Note: the PDK is modified. The flow below ran on IHP SG13G2 with a modified .lib file, in which the cells' delays, pin capacitances and power were randomly rescaled. The results are therefore not those of the original IHP SG13G2. The other PDK files (.lef, .gds, wire RC) are unchanged.

`src/rtl/store_buffer_access_logic.sv`:
```
// Data-side access logic: DEPTH-entry store buffer drained to the dcache, LL/SC link register, halt/flush.
// Optional macro STORE_FORWARD_EN enables store-to-load forwarding from the buffer.
module store_buffer_access_logic #(
    parameter int DEPTH = 4,
    parameter int DW    = 32,
    parameter int AW    = 32
) (
    input  logic          CLK,
    input  logic          nRST,
    input  logic          dmemREN,
    input  logic          dmemWEN,
    input  logic          datomic,
    input  logic          halt,
    input  logic [AW-1:0] dmemaddr,
    input  logic [DW-1:0] dmemstore,
    output logic          dhit,
    output logic [DW-1:0] dmemload,
    output logic [AW-1:0] daddr,
    output logic [DW-1:0] dstore,
    output logic          dREN,
    output logic          dWEN,
    input  logic          hit,
    input  logic [DW-1:0] ddata,
    input  logic          snoop_valid,
    input  logic [AW-1:0] snoop_addr,
    output logic          wempty,
    output logic          flushed
);
    // state     | meaning
    // IDLE      | accept requests; start a load or a drain
    // LOAD      | cache read in flight for a non-forwarded load/LL
    // DRAIN     | writing head entry to the cache; stores still accepted
    // HALTDRAIN | halt seen; drain remaining entries, no requests served
    // FLUSHED   | buffer empty after halt; terminal until reset
    typedef enum logic [2:0] {IDLE, LOAD, DRAIN, HALTDRAIN, FLUSHED} state_t;

    localparam int PW = $clog2(DEPTH);
    localparam int CW = PW + 1;

    state_t        state, state_next;
    logic [AW-1:0] buf_addr [DEPTH];
    logic [DW-1:0] buf_data [DEPTH];
    logic [PW-1:0] head, tail;
    logic [CW-1:0] count, count_next;
    logic [AW-1:0] link_addr;
    logic          link_valid;
    logic          wempty_q;

    logic          push, pop, link_set, link_clr;
    logic          can_push, sc_ok, req_ok, load_wait, load_go, snoop_hit;
    logic          fwd_hit;
    logic [DW-1:0] fwd_data;
    logic          dhit_c, dren_c, dwen_c;
    logic [DW-1:0] dmemload_c, dstore_c;
    logic [AW-1:0] daddr_c;

    function automatic logic word_eq(input logic [AW-1:0] a, input logic [AW-1:0] b);
        return a[AW-1:2] == b[AW-1:2];
    endfunction

`ifdef STORE_FORWARD_EN
    logic [PW-1:0] fwd_idx;

    // Oldest to youngest, so the last match wins.
    always_comb begin
        fwd_hit  = 1'b0;
        fwd_data = '0;
        fwd_idx  = head;
        for (int k = 0; k < DEPTH; k++) begin
            fwd_idx = head + PW'(k);
            if (CW'(k) < count && word_eq(buf_addr[fwd_idx], dmemaddr)) begin
                fwd_hit  = 1'b1;
                fwd_data = buf_data[fwd_idx];
            end
        end
    end
    assign load_go = 1'b1;
`else
    assign fwd_hit  = 1'b0;
    assign fwd_data = '0;
    // Without forwarding a load may only reach the cache once all older stores have.
    assign load_go  = wempty_q;
`endif

    assign snoop_hit = snoop_valid && word_eq(snoop_addr, link_addr);

    always_comb begin
        state_next = state;
        dhit_c     = 1'b0;
        dmemload_c = '0;
        daddr_c    = '0;
        dstore_c   = '0;
        dren_c     = 1'b0;
        dwen_c     = 1'b0;
        push       = 1'b0;
        pop        = 1'b0;
        link_set   = 1'b0;
        link_clr   = 1'b0;
        load_wait  = 1'b0;
        req_ok     = !halt && (state == IDLE || state == DRAIN);

        case (state)
            DRAIN, HALTDRAIN: begin
                if (count != '0) begin
                    dwen_c   = 1'b1;
                    daddr_c  = buf_addr[head];
                    dstore_c = buf_data[head];
                    pop      = hit;
                end
            end
            LOAD: begin
                dren_c  = 1'b1;
                daddr_c = dmemaddr;
            end
            default: ;
        endcase

        can_push = (count < CW'(DEPTH)) || pop;
        sc_ok    = link_valid && word_eq(link_addr, dmemaddr) && !snoop_hit;

        if (req_ok) begin
            if (dmemWEN) begin
                if (datomic && !sc_ok) begin
                    dhit_c   = 1'b1;
                    link_clr = 1'b1;
                end else if (can_push) begin
                    dhit_c     = 1'b1;
                    push       = 1'b1;
                    dmemload_c = datomic ? DW'(1) : '0;
                    link_clr   = datomic || word_eq(dmemaddr, link_addr);
                end
            end else if (dmemREN) begin
                if (fwd_hit) begin
                    dhit_c     = 1'b1;
                    dmemload_c = fwd_data;
                    link_set   = datomic;
                end else begin
                    load_wait = 1'b1;
                end
            end
        end

        if (state == LOAD && hit) begin
            dhit_c     = 1'b1;
            dmemload_c = ddata;
            link_set   = dmemREN && datomic;
        end

        count_next = count + CW'(push) - CW'(pop);

        case (state)
            IDLE: begin
                if (halt)
                    state_next = HALTDRAIN;
                else if (load_wait && load_go)
                    state_next = LOAD;
                else if (count != '0)
                    state_next = DRAIN;
            end
            LOAD: begin
                if (hit)
                    state_next = halt ? HALTDRAIN : IDLE;
            end
            DRAIN: begin
                if (halt)
                    state_next = HALTDRAIN;
                else if (pop && (count_next == '0 || (load_wait && load_go)))
                    state_next = IDLE;
            end
            HALTDRAIN: begin
                if (count_next == '0)
                    state_next = FLUSHED;
            end
            default: ;
        endcase
    end

    // Nothing is presented to the datapath or the cache while reset is held.
    assign dhit     = nRST && dhit_c;
    assign dREN     = nRST && dren_c;
    assign dWEN     = nRST && dwen_c;
    assign dmemload = nRST ? dmemload_c : '0;
    assign daddr    = nRST ? daddr_c : '0;
    assign dstore   = nRST ? dstore_c : '0;
    assign wempty   = wempty_q;
    assign flushed  = (state == FLUSHED);

    always_ff @(posedge CLK) begin
        if (!nRST) begin
            state      <= IDLE;
            head       <= '0;
            tail       <= '0;
            count      <= '0;
            link_addr  <= '0;
            link_valid <= 1'b0;
            wempty_q   <= 1'b1;
        end else begin
            state    <= state_next;
            count    <= count_next;
            wempty_q <= (count_next == '0);
            if (push)
                tail <= tail + PW'(1);
            if (pop)
                head <= head + PW'(1);
            if (link_set) begin
                link_valid <= 1'b1;
                link_addr  <= dmemaddr;
            end else if (link_clr || snoop_hit) begin
                link_valid <= 1'b0;
            end
        end
    end

    always_ff @(posedge CLK) begin
        if (push) begin
            buf_addr[tail] <= dmemaddr;
            buf_data[tail] <= dmemstore;
        end
    end

endmodule

```
`config.mk`:
```
export PLATFORM = ihp-sg13g2
export DESIGN_NAME = store_buffer_access_logic
export DESIGN_NICKNAME = d
export VERILOG_FILES = /design/src/rtl/store_buffer_access_logic.sv
export SDC_FILE = /design/constraint.sdc
export NUM_CORES = 1
export LEC_CHECK = 0
export BUFFER_PORTS_ARGS = -buffer_cell sg13g2_buf_2
export CAP_MARGIN = 20
export CORE_UTILIZATION = 40
export DETAILED_ROUTE_END_ITERATION = 8
export LIB_FILES = /design/modified/sg13g2_stdcell_typ_1p20V_25C.lib
export MAX_ROUTING_LAYER = Metal4
export PLACE_DENSITY = 0.64
export SYNTH_ARGS = -nofsm -noshare
export SYNTH_HDL_FRONTEND = slang
export SYNTH_SLANG_ARGS = --single-unit
```
`constraint.sdc`:
```
create_clock -name CLK -period 1.2 [get_ports CLK]
set_input_delay 0.12 -clock CLK [delete_from_list [all_inputs] [get_ports CLK]]
set_output_delay 0.12 -clock CLK [all_outputs]
set_load 0.02 [all_outputs]
```
`ihp-sg13g2_excerpts/config.mk`:
```
# Excerpt of ihp-sg13g2/config.mk
# The design's config.mk overrides what is set with ?=.
export DONT_USE_CELLS += \
sg13g2_lgcp_1 \
sg13g2_sighold \
sg13g2_slgcp_1 \
sg13g2_dfrbp_2
export CORE_MARGIN ?= 17.5
export PLACE_DENSITY ?= 0.65
export MIN_ROUTING_LAYER    ?= Metal2
export MAX_ROUTING_LAYER    ?= Metal5
```
`ihp-sg13g2_excerpts/tech.lef`:
```
# Excerpt of ihp-sg13g2/lef/sg13g2_tech.lef
LAYER Metal1
  TYPE ROUTING ;
  DIRECTION HORIZONTAL ;
  PITCH 0.42 ;
  WIDTH 0.16 ;
END Metal1
LAYER Metal2
  TYPE ROUTING ;
  DIRECTION VERTICAL ;
  PITCH 0.48 ;
  WIDTH 0.20 ;
END Metal2
LAYER Metal3
  TYPE ROUTING ;
  DIRECTION HORIZONTAL ;
  PITCH 0.42 ;
  WIDTH 0.20 ;
END Metal3
LAYER Metal4
  TYPE ROUTING ;
  DIRECTION VERTICAL ;
  PITCH 0.48 ;
  WIDTH 0.20 ;
END Metal4
LAYER Metal5
  TYPE ROUTING ;
  DIRECTION HORIZONTAL ;
  PITCH 0.42 ;
  WIDTH 0.20 ;
END Metal5
# Excerpt of ihp-sg13g2/lef/sg13g2_stdcell.lef
SITE CoreSite
  CLASS CORE ;
  SIZE 0.48 BY 3.78 ;
END CoreSite
```
`ihp-sg13g2_excerpts/setRC.tcl`:
```
# Excerpt of ihp-sg13g2/setRC.tcl
# Resistance in kohm and capacitance in pF, per um of wire. Final timing uses extracted values instead.
set_layer_rc -layer Metal2 -resistance 2.53519E-03 -capacitance 1.69121E-04
set_layer_rc -layer Metal3 -resistance 1.54329E-03 -capacitance 1.82832E-04
set_layer_rc -layer Metal4 -resistance 6.31424E-04 -capacitance 1.66454E-04
set_layer_rc -layer Metal5 -resistance 6.84051E-04 -capacitance 8.57431E-05
set_wire_rc -signal -resistance 2.07259E-03 -capacitance 1.73072E-04
set_wire_rc -clock -resistance 2.48603E-03 -capacitance 1.44812E-04
```
`ihp-sg13g2_excerpts/modified/cells.lib`:
```
/* Modified .lib (not the original IHP SG13G2 values) */
/* An excerpt, not the whole library; the values are the modified ones that the flow read. Cells:
   for some kinds of gate, the type with the most instances after synthesis of run 1. Some cells of
   the worst setup path after layout of run 1 are included. Some of that path's arcs have their
   delay table, with only the index points near the path's slews and loads. Where several tables fit
   an arc's edges, the slowest sets its delay; tables that set no delay on this path are left out.
   Further tables are examples, with their first few index points only. Everything else is left out.
   */
/* /design/modified/sg13g2_stdcell_typ_1p20V_25C.lib (modified) */
library (sg13g2_stdcell_typ_1p20V_25C) {
  delay_model : table_lookup;
  capacitive_load_unit (1,pf);
  leakage_power_unit : "1pW";
  time_unit : "1ns";
  voltage_unit : "1V";
  nom_voltage : 1.2;
  power_lut_template (POWER_7x7ds1) {
    variable_1 : input_transition_time;
    variable_2 : total_output_net_capacitance;
  }
  lu_table_template (TIMING_DELAY_7x7ds1) {
    variable_1 : input_net_transition;
    variable_2 : total_output_net_capacitance;
  }
  power_lut_template (passive_POWER_7x1ds1) {
    variable_1 : input_transition_time;
  }
  cell (sg13g2_a21oi_1) {
    area : 9.072;
    cell_leakage_power : 57.2385;
    pin (Y) {
      direction : "output";
      function : "!((A1*A2)+B1)";
      max_capacitance : 0.3;
      timing () {
        related_pin : "A1";
        timing_sense : negative_unate;
        timing_type : combinational;
        cell_rise (TIMING_DELAY_7x7ds1) {
          index_1 ("0.0186, 0.0966");
          index_2 ("0.001, 0.0234, 0.039");
          values ( \
            "0.0361209, 0.137601, 0.206927", \
            "0.0559388, 0.162595, 0.232247" \
          );
        }
      }
    }
    pin (A1) {
      direction : "input";
      capacitance : 0.00213988;
    }
    pin (A2) {
      direction : "input";
      capacitance : 0.00216514;
    }
    pin (B1) {
      direction : "input";
      capacitance : 0.00204359;
    }
  }
  cell (sg13g2_and2_1) {
    area : 9.072;
    cell_leakage_power : 110.088;
    pin (X) {
      direction : "output";
      function : "(A*B)";
      max_capacitance : 0.3;
      timing () {
        related_pin : "A";
        timing_sense : positive_unate;
        timing_type : combinational;
        cell_rise (TIMING_DELAY_7x7ds1) {
          index_1 ("0.0186, 0.0966");
          index_2 ("0.001, 0.0234");
          values ( \
            "0.0377896, 0.0769967", \
            "0.0561377, 0.0958996" \
          );
        }
      }
      internal_power () {
        related_pin : "B";
        rise_power (POWER_7x7ds1) {
          index_1 ("0.0186, 0.0966, 0.174");
          index_2 ("0.001, 0.0234, 0.039");
          values ( \
            "0.00794628, 0.00835555, 0.00835794", \
            "0.00769558, 0.00806195, 0.00815991", \
            "0.00764991, 0.00795531, 0.00799066" \
          );
        }
      }
    }
    pin (A) {
      direction : "input";
      capacitance : 0.00261884;
    }
    pin (B) {
      direction : "input";
      capacitance : 0.0026122;
    }
  }
  cell (sg13g2_buf_1) {
    area : 7.2576;
    cell_leakage_power : 44.1268;
    pin (X) {
      direction : "output";
      function : "A";
      max_capacitance : 0.3;
    }
    pin (A) {
      direction : "input";
      capacitance : 0.00217285;
    }
  }
  cell (sg13g2_buf_8) {
    area : 23.5872;
    pin (X) {
      direction : "output";
      function : "A";
      max_capacitance : 2.4;
      timing () {
        related_pin : "A";
        timing_sense : positive_unate;
        timing_type : combinational;
        cell_rise (TIMING_DELAY_7x7ds1) {
          index_1 ("0.0186, 0.0966");
          index_2 ("0.001, 0.1872");
          values ( \
            "0.0463724, 0.10683", \
            "0.0777532, 0.139187" \
          );
        }
      }
    }
    pin (A) {
      direction : "input";
      capacitance : 0.00822315;
    }
  }
  cell (sg13g2_dfrbpq_1) {
    area : 48.9888;
    cell_leakage_power : 296.099;
    pin (Q) {
      direction : "output";
      function : "IQ";
      max_capacitance : 0.3;
      timing () {
        related_pin : "CLK";
        timing_sense : non_unate;
        timing_type : rising_edge;
        cell_fall (TIMING_DELAY_7x7ds1) {
          index_1 ("0.0186, 0.0966");
          index_2 ("0.001, 0.0234");
          values ( \
            "0.134228, 0.181933", \
            "0.166948, 0.214762" \
          );
        }
      }
    }
    pin (CLK) {
      direction : "input";
      capacitance : 0.00216035;
      internal_power () {
        rise_power (passive_POWER_7x1ds1) {
          index_1 ("0.0186, 0.0966, 0.174");
          values ( \
            "0.017233, 0.0166304, 0.0166716" \
          );
        }
      }
    }
    pin (D) {
      direction : "input";
      capacitance : 0.0011073;
    }
    pin (RESET_B) {
      direction : "input";
      capacitance : 0.00396759;
    }
    ff (IQ,IQN) {
      clear : "RESET_B'";
      clocked_on : "CLK";
      next_state : "D";
    }
  }
  cell (sg13g2_inv_1) {
    area : 5.4432;
    cell_leakage_power : 43.4722;
    pin (Y) {
      direction : "output";
      function : "!(A)";
      max_capacitance : 0.3;
      timing () {
        related_pin : "A";
        timing_sense : negative_unate;
        timing_type : combinational;
        cell_rise (TIMING_DELAY_7x7ds1) {
          index_1 ("0.0186, 0.0966, 0.174");
          index_2 ("0.001, 0.0234, 0.039");
          values ( \
            "0.0164518, 0.0679175, 0.10251", \
            "0.0318667, 0.101903, 0.137874", \
            "0.0395674, 0.128824, 0.16899" \
          );
        }
      }
    }
    pin (A) {
      direction : "input";
      capacitance : 0.0029248;
    }
  }
  cell (sg13g2_mux2_1) {
    area : 18.144;
    cell_leakage_power : 177.364;
    pin (X) {
      direction : "output";
      function : "(!S*A0)+(S*A1)";
      max_capacitance : 0.3;
      timing () {
        related_pin : "A0";
        timing_sense : positive_unate;
        timing_type : combinational;
        cell_rise (TIMING_DELAY_7x7ds1) {
          index_1 ("0.0186, 0.0966, 0.174");
          index_2 ("0.001, 0.0234");
          values ( \
            "0.0668757, 0.126655", \
            "0.0969375, 0.156998", \
            "0.117394, 0.178211" \
          );
        }
      }
      internal_power () {
        related_pin : "S";
        rise_power (POWER_7x7ds1) {
          index_1 ("0.0186, 0.0966");
          index_2 ("0.001, 0.0234, 0.039");
          values ( \
            "0.00971214, 0.0101194, 0.0101488", \
            "0.00961441, 0.010001, 0.0100635" \
          );
        }
      }
    }
    pin (A0) {
      direction : "input";
      capacitance : 0.00197419;
    }
    pin (A1) {
      direction : "input";
      capacitance : 0.00204807;
    }
    pin (S) {
      direction : "input";
      capacitance : 0.00358572;
    }
  }
  cell (sg13g2_nand2_1) {
    area : 7.2576;
    cell_leakage_power : 51.1847;
    pin (Y) {
      direction : "output";
      function : "!(A*B)";
      max_capacitance : 0.3;
    }
    pin (A) {
      direction : "input";
      capacitance : 0.0026262;
    }
    pin (B) {
      direction : "input";
      capacitance : 0.00271009;
    }
  }
  cell (sg13g2_nand4_1) {
    area : 10.8864;
    pin (Y) {
      direction : "output";
      function : "!(A*B*C*D)";
      max_capacitance : 0.3;
      timing () {
        related_pin : "A";
        timing_sense : negative_unate;
        timing_type : combinational;
        cell_fall (TIMING_DELAY_7x7ds1) {
          index_1 ("0.0186, 0.0966, 0.174, 0.3294");
          index_2 ("0.001, 0.0234");
          values ( \
            "0.0359996, 0.148812", \
            "0.0524688, 0.169786", \
            "0.0640729, 0.190729", \
            "0.080681, 0.228579" \
          );
        }
      }
    }
    pin (A) {
      direction : "input";
      capacitance : 0.00261264;
    }
    pin (B) {
      direction : "input";
      capacitance : 0.00273941;
    }
    pin (C) {
      direction : "input";
      capacitance : 0.00275645;
    }
    pin (D) {
      direction : "input";
      capacitance : 0.0027294;
    }
  }
  cell (sg13g2_nor2_1) {
    area : 7.2576;
    cell_leakage_power : 48.0956;
    pin (Y) {
      direction : "output";
      function : "!(A+B)";
      max_capacitance : 0.3;
    }
    pin (A) {
      direction : "input";
      capacitance : 0.00297987;
    }
    pin (B) {
      direction : "input";
      capacitance : 0.00286068;
    }
  }
  cell (sg13g2_nor4_2) {
    area : 21.7728;
    pin (Y) {
      direction : "output";
      function : "!(A+B+C+D)";
      max_capacitance : 0.6;
      timing () {
        related_pin : "A";
        timing_sense : negative_unate;
        timing_type : combinational;
        cell_rise (TIMING_DELAY_7x7ds1) {
          index_1 ("0.0966, 0.174, 0.3294");
          index_2 ("0.001, 0.0468");
          values ( \
            "0.127094, 0.383272", \
            "0.142582, 0.401438", \
            "0.163621, 0.433356" \
          );
        }
      }
    }
    pin (A) {
      direction : "input";
      capacitance : 0.0056437;
    }
    pin (B) {
      direction : "input";
      capacitance : 0.00560282;
    }
    pin (C) {
      direction : "input";
      capacitance : 0.00555862;
    }
    pin (D) {
      direction : "input";
      capacitance : 0.00542329;
    }
  }
  cell (sg13g2_o21ai_1) {
    area : 9.072;
    cell_leakage_power : 53.1888;
    pin (Y) {
      direction : "output";
      function : "!((A1+A2)*B1)";
      max_capacitance : 0.3;
      timing () {
        related_pin : "A2";
        timing_sense : negative_unate;
        timing_type : combinational;
        cell_rise (TIMING_DELAY_7x7ds1) {
          index_1 ("0.0186, 0.0966");
          index_2 ("0.001, 0.0234");
          values ( \
            "0.0350903, 0.129818", \
            "0.0527384, 0.151195" \
          );
        }
      }
    }
    pin (A1) {
      direction : "input";
      capacitance : 0.00296696;
    }
    pin (A2) {
      direction : "input";
      capacitance : 0.00293973;
    }
    pin (B1) {
      direction : "input";
      capacitance : 0.00282447;
    }
  }
  cell (sg13g2_or4_1) {
    area : 14.5152;
    cell_leakage_power : 78.1887;
    pin (X) {
      direction : "output";
      function : "(A+B+C+D)";
      max_capacitance : 0.3;
      timing () {
        related_pin : "B";
        timing_sense : positive_unate;
        timing_type : combinational;
        cell_fall (TIMING_DELAY_7x7ds1) {
          index_1 ("0.0186, 0.0966, 0.174");
          index_2 ("0.001, 0.0234, 0.039");
          values ( \
            "0.117861, 0.174368, 0.201172", \
            "0.135103, 0.191712, 0.218633", \
            "0.147977, 0.204982, 0.232056" \
          );
        }
      }
    }
    pin (A) {
      direction : "input";
      capacitance : 0.00212204;
    }
    pin (B) {
      direction : "input";
      capacitance : 0.00204766;
    }
    pin (C) {
      direction : "input";
      capacitance : 0.0020208;
    }
    pin (D) {
      direction : "input";
      capacitance : 0.00195348;
    }
  }
  cell (sg13g2_tiehi) {
    area : 7.2576;
    cell_leakage_power : 26.7104;
    pin (L_HI) {
      direction : "output";
      function : "1";
    }
  }
  cell (sg13g2_xnor2_1) {
    area : 14.5152;
    cell_leakage_power : 159.709;
    pin (Y) {
      direction : "output";
      function : "!(A^B)";
      max_capacitance : 0.3;
    }
    pin (A) {
      direction : "input";
      capacitance : 0.00567801;
    }
    pin (B) {
      direction : "input";
      capacitance : 0.00513919;
    }
  }
  cell (sg13g2_xor2_1) {
    area : 14.5152;
    pin (X) {
      direction : "output";
      function : "(A^B)";
      max_capacitance : 0.3;
      timing () {
        related_pin : "B";
        timing_sense : positive_unate;
        timing_type : combinational;
        when : "!A";
        cell_fall (TIMING_DELAY_7x7ds1) {
          index_1 ("0.0186, 0.0966, 0.174");
          index_2 ("0.001, 0.0234");
          values ( \
            "0.0680102, 0.119176", \
            "0.0942295, 0.146609", \
            "0.112084, 0.165781" \
          );
        }
      }
    }
    pin (A) {
      direction : "input";
      capacitance : 0.00580272;
    }
    pin (B) {
      direction : "input";
      capacitance : 0.00518697;
    }
  }
}
```
The following results are with the modified .lib, not the original.
The excerpt's cells in the synthesized netlist of run 1:

Cells by type
* dfrbpq_1: number 300, total area 14696.6 um^2
* mux2_1: number 251, total area 4554.1 um^2
* and2_1: number 73, total area 662.3 um^2
* nand2_1: number 73, total area 529.8 um^2
* buf_1: number 47, total area 341.1 um^2
* a21oi_1: number 42, total area 381.0 um^2
* inv_1: number 42, total area 228.6 um^2
* xnor2_1: number 36, total area 522.5 um^2
* xor2_1: number 26, total area 377.4 um^2
* buf_8: number 17, total area 401.0 um^2
* nor2_1: number 15, total area 108.9 um^2
* nand4_1: number 14, total area 152.4 um^2
* o21ai_1: number 8, total area 72.6 um^2
* or4_1: number 2, total area 29.0 um^2
* tiehi: number 1, total area 7.3 um^2
* types not in the excerpt (20): number 198, total area 4491.2 um^2
* all cells: number 1145, total area 27555.9 um^2

Slew, load and delay along the final worst setup path of run 1:

With extracted wires. A load is pins plus wire; the timer also models wire resistance, so a delay can differ from the table's value at that load.

* kind: register -> output
* clock arrival at the launching flip-flop: 0.2442 ns

Arc by arc
* dfrbpq_1: arc CLK -> Q, transitions rise -> fall, wire delay to the input 0.0000 ns, input slew 0.0202 ns, load capacitance 0.0090 pF, cell delay 0.1520 ns, output arrival 0.3961 ns
* xor2_1: arc B -> X, transitions fall -> fall, wire delay to the input 0.0001 ns, input slew 0.0318 ns, load capacitance 0.0177 pF, cell delay 0.1105 ns, output arrival 0.5067 ns
* nor4_2: arc A -> Y, transitions fall -> rise, wire delay to the input 0.0005 ns, input slew 0.1000 ns, load capacitance 0.0070 pF, cell delay 0.1613 ns, output arrival 0.6684 ns
* nand4_1: arc A -> Y, transitions rise -> fall, wire delay to the input 0.0001 ns, input slew 0.1136 ns, load capacitance 0.0099 pF, cell delay 0.1025 ns, output arrival 0.7710 ns
* or4_1: arc B -> X, transitions fall -> fall, wire delay to the input 0.0001 ns, input slew 0.0934 ns, load capacitance 0.0145 pF, cell delay 0.1684 ns, output arrival 0.9396 ns
* o21ai_1: arc A2 -> Y, transitions fall -> rise, wire delay to the input 0.0003 ns, input slew 0.0515 ns, load capacitance 0.0070 pF, cell delay 0.0683 ns, output arrival 1.0082 ns
* buf_2: arc A -> X, transitions rise -> rise, wire delay to the input 0.0001 ns, input slew 0.0629 ns, load capacitance 0.0153 pF, cell delay 0.0824 ns, output arrival 1.0906 ns
* nand4_1: arc B -> Y, transitions rise -> fall, wire delay to the input 0.0003 ns, input slew 0.0354 ns, load capacitance 0.0194 pF, cell delay 0.1407 ns, output arrival 1.2316 ns
* nand2_1: arc A -> Y, transitions fall -> rise, wire delay to the input 0.0005 ns, input slew 0.1512 ns, load capacitance 0.0101 pF, cell delay 0.0582 ns, output arrival 1.2903 ns
* buf_8: arc A -> X, transitions rise -> rise, wire delay to the input 0.0001 ns, input slew 0.0458 ns, load capacitance 0.0239 pF, cell delay 0.0647 ns, output arrival 1.3551 ns

* arrival: 1.3555 ns
* data required time: 1.0800 ns
* path slack: -0.2755 ns

The following results are with the modified .lib, not the original.
==> metrics, run 1 <==
crit share post-route 123%; hold path depth 2; Multi-input gate area 10,900 um2; Vias 10,217; worst hold path class input port to flop; predominant post-synthesis flop cell dfrbpq_1; share of cells above drive strength 1 22.5%; worst flop-to-flop path endpoint buf_data[3][8]; nets 1,962; clock sink count 300; die footprint 88,500 um2; Netlist Area Pre-Place 27,600 um2; CTS tree done; Port-buffer cells 234; commonest cells after routing, fill and taps aside tiehi (300), dfrbpq_1 (296), mux2_1 (251); crit-path leading delay family simple AND/OR/NAND/NOR gates; Setup WS pre-CTS -0.317 ns; buffer and inverter count on the worst path 2; LEAKAGE 1110 nW; mux share of post-synthesis cell area 26.1%; Reg area 14,700 um2; Final Skew 0.0116 ns; Tap Count 0; WP data arrival 1.36 ns; CP endpoint kind primary output; CTS H-tree lvls 3; DR DRC count 0; Detailed Routing Iterations Pass 1 4; run status complete, but fails checks; DRT Wirelength 58,400 um; Iter 0 DRT Violations 458; Root Buffer buf_8; Hold Crit Start dmemstore[24]; sequential fraction of the synthesis area 53.3%; max cap viols 0; Syn Inst Count 1,145; initial antenna violation count 0; CP max stage delay 0.17 ns; Die X 297 um; largest family of logic cells by synthesized area multiplexers; Starting Density 40.3%; violated checks setup timing; post-synthesis register bit count 300; Hold Buf Count CTS 0; Total GRT Usage 11.7%; Worst Setup Start Kind flop; post-synthesis compound-gate area fraction 3.14%; first-pass GRT wire length 86,500 um; Final Total Pwr 39.8 mW; worst path cell trace xor2_1, nor4_2, nand4_1, or4_1, o21ai_1, buf_2, nand4_1, nand2_1, buf_8; Area Growth Syn to Fin 28.7%; Power Dens Cells 1120 nW/um2; gpl congestion 0.641; GRT Residual Overflow 0; FP Rows 69; CP max FO 3; R2R Path Start link_addr[10]; Die Y 297 um; post-synthesis simple-gate area fraction 6.89%; Setup WS post-layout -0.275 ns; slowest CP cell or4_1; dpl hpwl 46,000 um; Cell variety after synth 35; Hold EP buf_data[3][24]; WP data required 1.08 ns; yosys warns 1; post-route ant nets 0; number of diodes 0; number of vias per cell 5.59; largest net degree at the start of global routing 9; RSZ-0062 raised after global routing yes; Reg2Reg Setup Slack -0.22 ns; source-to-sink clock delay at the later pin of the worst-skew pair 0.25 ns; R2R cell count 10; max frequency 0.678 GHz; WL/cell 32.0 um; area share of xor/xnor cells in the synthesized design 3.27%; TritonCTS Buffers 47; commonest non-fill, non-tap cell in the layout tiehi; kind of critical path flop to primary output; setup violators final 353; Peak VDD IR 17.4 mV; most frequent CP cell nand4_1; Hold Fails Final Rpt 0; Worst Tran Pin Value 0.267 ns; clock-pin slew on the worst setup and hold paths 0.02 ns; Top Ports 237; Slew Viols, Final 0; Tmin final 1.48 ns; number of global-route vias before repair 11,159; Fillers 3,641; Core Area 68,400 um2; syn_area_per_cell 24.1 um2; max-fanout violation count 0; Max-slew headroom 89.4%; Longest Clk Path Bufs 3
## per-layer routing
layer | wire length, um | global-route usage (%) | up-vias | share of wire (%)
Metal1 | - | - | 5428 | -
Metal2 | 32000 | 21.1 | 4683 | 55
Metal3 | 25800 | 13.6 | 106 | 44
Metal4 | 546 | 0.0193 | 0 | 0.94
Metal5 | 0 | - | - | 0
## layout make-up
class	instances	area share [%]
flip-flops and latches	300	41.5
multi-input cells	692	30.9
repair buffers	443	15.1
tie cells	300	6.14
clock buffers	50	5.78
inverters	42	0.645
## worst max path at each step
stage,start,end,slack (ns),depth (start not counted)
global route,link_addr[22],dmemload[0],-0.38,9
global placement,dmemaddr[9],buf_data[0][27],-0.34,11
finish,link_addr[10],dmemload[0],-0.28,9
floorplan,dmemaddr[22],buf_addr[3][29],-0.07,12
CTS,link_addr[10],dmemload[0],-0.27,9
detailed placement,dmemaddr[23],buf_data[0][8],-0.32,11
## kinds of logic (layout without fill, tap and decap cells)
group | count (synthesis) | in the layout
DFF | 300 | 300
buffers and inverters | 152 | 535
and+or+nand+nor | 218 | 218
xor gates and xnor gates | 62 | 62
other | 1 | 300
AOI/OAI and AO/OA | 87 | 87
muxes | 325 | 325
## registers in the layout, summed over array words and instances (netlist names), named ones only
signal and flops:
tail 2, head 2, wempty 1, count 3, buf_addr 128, link_addr 30
state 3, buf_data 128, link_valid 1
## cell usage after synthesis (all sizes together), types with 8 or more instances
cell | instances | area share [%]
xor2 | 26 | 1.4
nor2 | 16 | 0.43
inv | 42 | 0.83
xnor2 | 36 | 1.9
a22oi | 33 | 1.3
nand3 | 10 | 0.33
a21oi | 42 | 1.4
and2 | 73 | 2.4
nand2 | 73 | 1.9
o21ai | 8 | 0.26
mux2 | 261 | 17
dfrbpq | 300 | 53
nand4 | 14 | 0.55
buf | 110 | 6.4
nor3 | 10 | 0.33
mux4 | 64 | 8.8
nor4 | 10 | 0.40
## worst register-to-register path: cells and delay by family (launching register included)
kind                   cells  stage delay (ns)
AND/OR/NAND/NOR            4             0.60
buffers and inverters      3             0.26
flip-flops                 1             0.15
multiplexers               1             0.13
XOR/XNOR                   1             0.11
AO/OA/AOI/OAI              1             0.07
## timing repair
item                       CTS  global route
gates resized for setup     76            20
setup buffers                7             8
pin swaps                   22             2
setup endpoints to repair  364           364
## where the power goes
group	total, mW	switching, mW	internal (mW)
combinational	4.86	1.71	3.15
clock	8.71	2.67	6.04
sequential	26.2	0.597	25.6
## through the flow
step	hold WS (ns)	std cells	setup TNS, ns	utilization [%]	instance area (um2)
6_report	0.0471	1827	-51.82	51.9	35500
5_1_grt	0.0111	1827	-84.98	51.9	35500
4_1_cts	0.0156	1820	-56.73	51.3	35100
3_5_place_dp	0.258	1765	-71.03	47.3	32400
3_3_place_gp	0.258	1765	-76.35	47.3	32400
2_1_floorplan	0.230	1444	-9.56	-	29800
Power figures use the tool's default switching activity.
==> run 2: changes to the inputs <==
Settings changed: PLACE_DENSITY 0.64 to 0.61.
Clock period 1.2 ns to 1.85 ns, I/O delays scaled along.
The following results are with the modified .lib, not the original.
==> metrics, run 2 (same netlist as run 1, synthesis figures left out) <==
switching share of power 12.3% (-0.19 points); Setup WS post-layout 0.171 ns (+0.446 ns); DR WL Metal3 24,700 um (-4.5%); Vias 9,727 (-4.8%); Regs by FF count buf_addr: 128 flops, buf_data: 128 flops, link_addr: 30 flops; most frequent CP cell buf_1; crit share post-route 90.8%; nets 1,887 (-3.8%); Power Dens Cells 766 nW/um2 (-32%); internal power 22.3 mW (-36%); Setup WS pre-CTS 0.127 ns (+0.444 ns); clock sink count 300 (unchanged); DRT Metal2 WL 29,200 um (-8.7%); die footprint 88,500 um2 (unchanged); Hold Fails Final Rpt 0 (unchanged); TNS Setup 0 ns (+51.82 ns); Util after Layout 48.6% (-3.2 points); number of vias per cell 5.55 (-0.72%); Total GRT Usage 11.1% (-0.60 points); setup violators final 0 (-100%); CTS H-tree lvls 3 (unchanged); Area Growth Syn to Fin 20.7%; Hold Buf Count CTS 0 (unchanged); Tmin final 1.68 ns; dpl hpwl 43,300 um (-5.8%); number of diodes 0 (unchanged); Core Area 68,400 um2 (unchanged); RSZ-0062 raised after global routing no; Root Buffer buf_8; CP max stage delay 0.22 ns (+0.05 ns); gpl congestion 0.678 (+5.8%); Starting Density 40.3% (unchanged); Iter 0 DRT Violations 384 (-16%); Psw 3.13 mW (-37%); initial antenna violation count 0 (unchanged); Worst Tran Pin Value 0.301 ns (+0.0338 ns); number of global-route vias before repair 10,816 (-3.1%); Max-slew headroom 88.0% (-1.3 points); largest net degree at the start of global routing 13 (+4); combinational share of power 10.9% (-1.3 points); GRT Residual Overflow 0 (unchanged); Tap Count 0 (unchanged); post-route ant nets 0 (unchanged); kind of critical path flop to primary output; design area 33,200 um2 (-6.2%); LEAKAGE 1150 nW (+3.7%); Port-buffer cells 234 (unchanged); Post-DP Area 31,200 um2 (-3.7%); worst hold path class input port to flop; Die X 297 um (unchanged); Seq pwr share 66.8% (+0.9 points); CP max FO 8 (+5); Slew Viols, Final 0 (unchanged); first-pass GRT wire length 82,300 um (-4.9%); WP data required 1.66 ns (+0.58 ns); Top Ports 237 (unchanged); Post-CTS Resized 0 (-100%); Worst Setup Start Kind flop; Metal4 wire len 1200 um (+120%); FP Rows 69 (unchanged); Peak VDD IR 14.2 mV (-18%); TritonCTS Buffers 47 (unchanged); max frequency 0.596 GHz; commonest cells after routing, fill and taps aside dfrbpq_1 (300), tiehi (300), buf_2 (252); source-to-sink clock delay at the later pin of the worst-skew pair 0.25 ns (about the same); Longest Clk Path Bufs 3 (unchanged); run status complete, no violations; Detailed Routing Iterations Pass 1 4 (unchanged); Final Total Pwr 25.5 mW (-36%); DRT Wirelength 55,100 um (-5.6%); R2R cell count 10 (unchanged); clock-pin slew on the worst setup and hold paths 0.02 ns (about the same); DR DRC count 0 (unchanged); WP data arrival 1.49 ns (+0.13 ns); share of cells above drive strength 1 18.5% (-4.0 points); WL/cell 31.5 um (-1.6%); hold path depth 3 (+1); Die Y 297 um (unchanged); CTS tree done; max cap viols 0 (unchanged); Final Skew 0.00965 ns (-0.00194 ns); Clock power frac 22.2% (+0.3 points); worst path cell trace nand2b_1, nor3_1, buf_1, buf_1, buf_1, a22oi_1, inv_1, buf_2; CP endpoint kind primary output; slowest CP cell dfrbpq_1; max-fanout violation count 0 (unchanged)
run 2: final cells by class:
class / instances / area [um2]
multi-input cells: 692 / 10900
flip-flops and latches: 300 / 14700
repair buffers: 368 / 3240
inverters: 42 / 229
fillers: 3787 / 35100
tie cells: 300 / 2180
clock buffers: 50 / 2050
run 2: power groups by stage:
stage          combinational, mW  sequential (mW)  clock (mW)
2_1_floorplan               2.18             16.9           0
3_3_place_gp                2.75             17.1           0
3_5_place_dp                2.78             17.1           0
4_1_cts                     2.81             17.0        5.74
5_1_grt                     3.05             17.1        5.99
6_report                    2.79             17.0        5.66
run 2: critical path: cells and delay by family (launching register included):
| family | cells | cell delay (ns) |
|---|---|---|
| DFF | 1 | 0.22 |
| AOI/OAI and AO/OA | 1 | 0.11 |
| and+or+nand+nor | 2 | 0.15 |
| buffers and inverters | 5 | 0.76 |
run 2: worst paths after layout:
check	start	to	slack, ns
worst min-delay path	dmemaddr[18]	link_addr[18]	0.10
worst min register to register	link_addr[17]	link_addr[17]	0.26
worst max register to register	link_addr[23]	buf_data[1][4]	0.21
worst max-delay path	state[0]	daddr[13]	0.17
run 2: routing by layer:
layer	vias up	track usage, %	part of all wire, %
Metal5	-	-	0
Metal4	0	0.140	2.2
Metal3	92	13.0	45
Metal1	5261	-	-
Metal2	4374	19.7	53
run 2: per-stage QoR:
| stage | hold slack (ns) | instances |
|---|---|---|
| after floorplan | 0.241 | 1444 |
| after global placement | 0.250 | 1699 |
| after detailed placement | 0.255 | 1699 |
| after CTS | 0.0712 | 1750 |
| after global routing | 0.0680 | 1752 |
| final | 0.101 | 1752 |
run 2: repair_timing:
action / 4_1_cts / 5_1_grt
endpoints found under the hold margin: 0 / 0
setup buffers: 1 / 0
endpoints found under the setup margin: 1 / 0
==> run 3: changes to the inputs <==
Settings changed: ABC_AREA set to 1.
The following results are with the modified .lib, not the original.
==> metrics, run 3 <==
post-synthesis register bit count 300 (unchanged); Hold Fails Final Rpt 0 (unchanged); Reg area 14,700 um2 (unchanged); Power Dens Cells 725 nW/um2 (-5.3%); TNS Setup 0 ns (unchanged); sequential fraction of the synthesis area 49.6% (-3.7 points); Worst Tran Pin Value 0.229 ns (-0.0718 ns); Syn Inst Count 2,080 (+82%); GRT Residual Overflow 0 (unchanged); Iter 0 DRT Violations 596 (+55%); crit share post-route 82.2% (-8.5 points); Metal4 wire len 1240 um (+3.7%); Final Total Pwr 26.1 mW (+2.3%); Psw 3.81 mW (+22%); count leader, synth nand2_1; Util after Layout 49.3% (+0.62 points); Total GRT Usage 12.2% (+1.1 points); Reg2Reg Setup Slack 0.36 ns (+0.15 ns); internal power 22.2 mW (-0.38%); clock-pin slew on the worst setup and hold paths 0.02 ns (about the same); worst hold path class input port to flop; LEAKAGE 1170 nW (+1.3%); Synth top area share 49.6% (-3.7 points); initial antenna violation count 0 (unchanged); R2R cell count 19 (+9); yosys warns 1 (unchanged); Regs by FF count buf_addr: 128 flops, buf_data: 128 flops, link_addr: 30 flops; top cells by area, synth dfrbpq_1 (50%), nand2_1 (14%), o21ai_1 (13%); combinational share of power 12.1% (+1.2 points); dpl hpwl 51,700 um (+19%); number of global-route vias before repair 14,976 (+38%); switching share of power 14.6% (+2.3 points); Final Skew 0.00885 ns (-0.000798 ns); DRT Metal2 WL 31,900 um (+9.2%); DR WL Metal3 31,200 um (+26%); CP endpoint kind primary output; postcts setup bufs 0 (-1); Top Ports 237 (unchanged); RSZ-0062 raised after global routing no; Starting Density 40.6% (+0.33 points); Die X 307 um (+3.3%); source-to-sink clock delay at the later pin of the worst-skew pair 0.25 ns (about the same); Netlist Area Pre-Place 29,600 um2 (+7.5%); Area Growth Syn to Fin 21.2%; syn_area_per_cell 14.2 um2 (-41%); commonest cells after routing, fill and taps aside nand2_1 (556), o21ai_1 (432), dfrbpq_1 (300), tiehi (300), buf_2 (246); WP data arrival 1.34 ns (-0.15 ns); post-route ant nets 0 (unchanged); Hold EP buf_addr[0][9]; max frequency 0.657 GHz (+10%); Port-buffer cells 234 (unchanged); Longest Clk Path Bufs 3 (unchanged); synth cell count leaders nand2_1 (556), o21ai_1 (432), dfrbpq_1 (300); Max-slew headroom 90.9% (+2.9 points); run status complete, no violations; commonest non-fill, non-tap cell in the layout nand2_1; Post-CTS Resized 0 (unchanged); setup violators final 0 (unchanged); Vias 14,375 (+48%); Fillers 4,404 (+16%); clock sink count 300 (unchanged); nets 2,868 (+52%); die footprint 94,400 um2 (+6.6%); DR DRC count 0 (unchanged); max-fanout violation count 0 (unchanged); Root Buffer buf_8; slowest CP cell dfrbpq_1; TritonCTS Buffers 47 (unchanged); worst path cell trace inv_1, buf_1, buf_1, a21oi_1, o21ai_1, nand2_1, o21ai_1, buf_2; Clock power frac 21.9% (-0.3 points); Hold Crit Start dmemaddr[9]; Hold Buf Count CTS 0 (unchanged); worst flop-to-flop path endpoint buf_addr[0][4]; Cell variety after synth 23 (-34%); Die Y 307 um (+3.3%); DRT Wirelength 64,300 um (+17%); Seq pwr share 66.1% (-0.7 points); Peak VDD IR 27.8 mV (+96%); Core Area 72,900 um2 (+6.7%); CP max FO 8 (unchanged); cell taking the most area after synthesis dfrbpq_1; WL/cell 23.5 um (-25%); share of cells above drive strength 1 15.0% (-3.5 points); Slew Viols, Final 0 (unchanged); number of vias per cell 5.26 (-5.3%); CP max stage delay 0.22 ns (about the same); FP Rows 71 (+2.9%); CTS tree done; WP data required 1.66 ns (about the same); hold path depth 3 (unchanged); Worst Setup Start Kind flop; R2R Path Start link_addr[3]; kind of critical path flop to primary output; Multi-input gate area 11,300 um2 (+4.5%); max cap viols 0 (unchanged); Detailed Routing Iterations Pass 1 5 (+1); number of diodes 0 (unchanged); predominant post-synthesis flop cell dfrbpq_1; largest net degree at the start of global routing 9 (-4); gpl congestion 0.759 (+12%); first-pass GRT wire length 99,000 um (+20%); Tmin final 1.52 ns (-0.158 ns); Tap Count 0 (unchanged); CTS H-tree lvls 3 (unchanged)
## run 3: changes by cell type in the layout (fill, tap and decap cells not counted), moves of 80 or more
cell / before / now
inv_1: 42 / 232
nand2_1: 73 / 556
o21ai_1: 8 / 432
buf_1: 107 / 187
mux2_1: 251 / 0
nand3_1: 10 / 90
nand2b_1: 2 / 85
## run 3: layout make-up
class / instances / area share (%)
Clock buffer: 50 / 5.71
Inverter: 294 / 5.54
Multi-Input combinational cell: 1351 / 31.6
Sequential cell: 300 / 40.9
Tie cell: 300 / 6.06
Timing Repair Buffer: 438 / 10.2
## run 3: worst max-delay path by stage
stage                       to
5_1_grt              daddr[19]
6_report             daddr[18]
2_1_floorplan  buf_addr[3][18]
3_5_place_dp    buf_addr[0][4]
4_1_cts              daddr[18]
3_3_place_gp    buf_addr[0][4]
## run 3: metrics by stage
| step | hold slack [ns] | cells | worst slack [ns] | cell area (um2) |
|---|---|---|---|---|
| 6_report | 0.0943 | 2733 | 0.329 | 35900 |
| 3_3_place_gp | 0.211 | 2683 | 0.245 | 33900 |
| 4_1_cts | 0.0648 | 2733 | 0.256 | 35900 |
| 2_1_floorplan | 0.204 | 2379 | 0.788 | 31800 |
| 3_5_place_dp | 0.213 | 2683 | 0.231 | 33900 |
| 5_1_grt | 0.0583 | 2733 | 0.160 | 35900 |
## run 3: cell families after synthesis
| group | share of synthesized area (%) |
|---|---|
| DFF | 49.6 |
| buffers and inverters | 12.1 |
| xor gates and xnor gates | 0.245 |
| other | 0.0245 |
| AOI/OAI and AO/OA | 16.4 |
| and+or+nand+nor | 21.6 |
## run 3: power groups by stage
stage	registers (mW)	logic [mW]	clock network [mW]
2_1_floorplan	17.1	2.31	0
3_3_place_gp	17.3	3.07	0
3_5_place_dp	17.3	3.14	0
4_1_cts	17.2	3.16	5.77
5_1_grt	17.3	3.56	6.01
6_report	17.2	3.15	5.69
## run 3: layer usage
layer	GRT usage (%)	share of wire, %
Metal5	-	0
Metal2	20.0	50
Metal4	0.0495	1.9
Metal3	15.7	48
## run 3: critical path, delay by kind of cell, from the launching register on
kind	cells	cell delay, ns
AO/OA/AOI/OAI	3	0.16
buffers and inverters	4	0.60
AND/OR/NAND/NOR	1	0.09
flip-flops	1	0.22
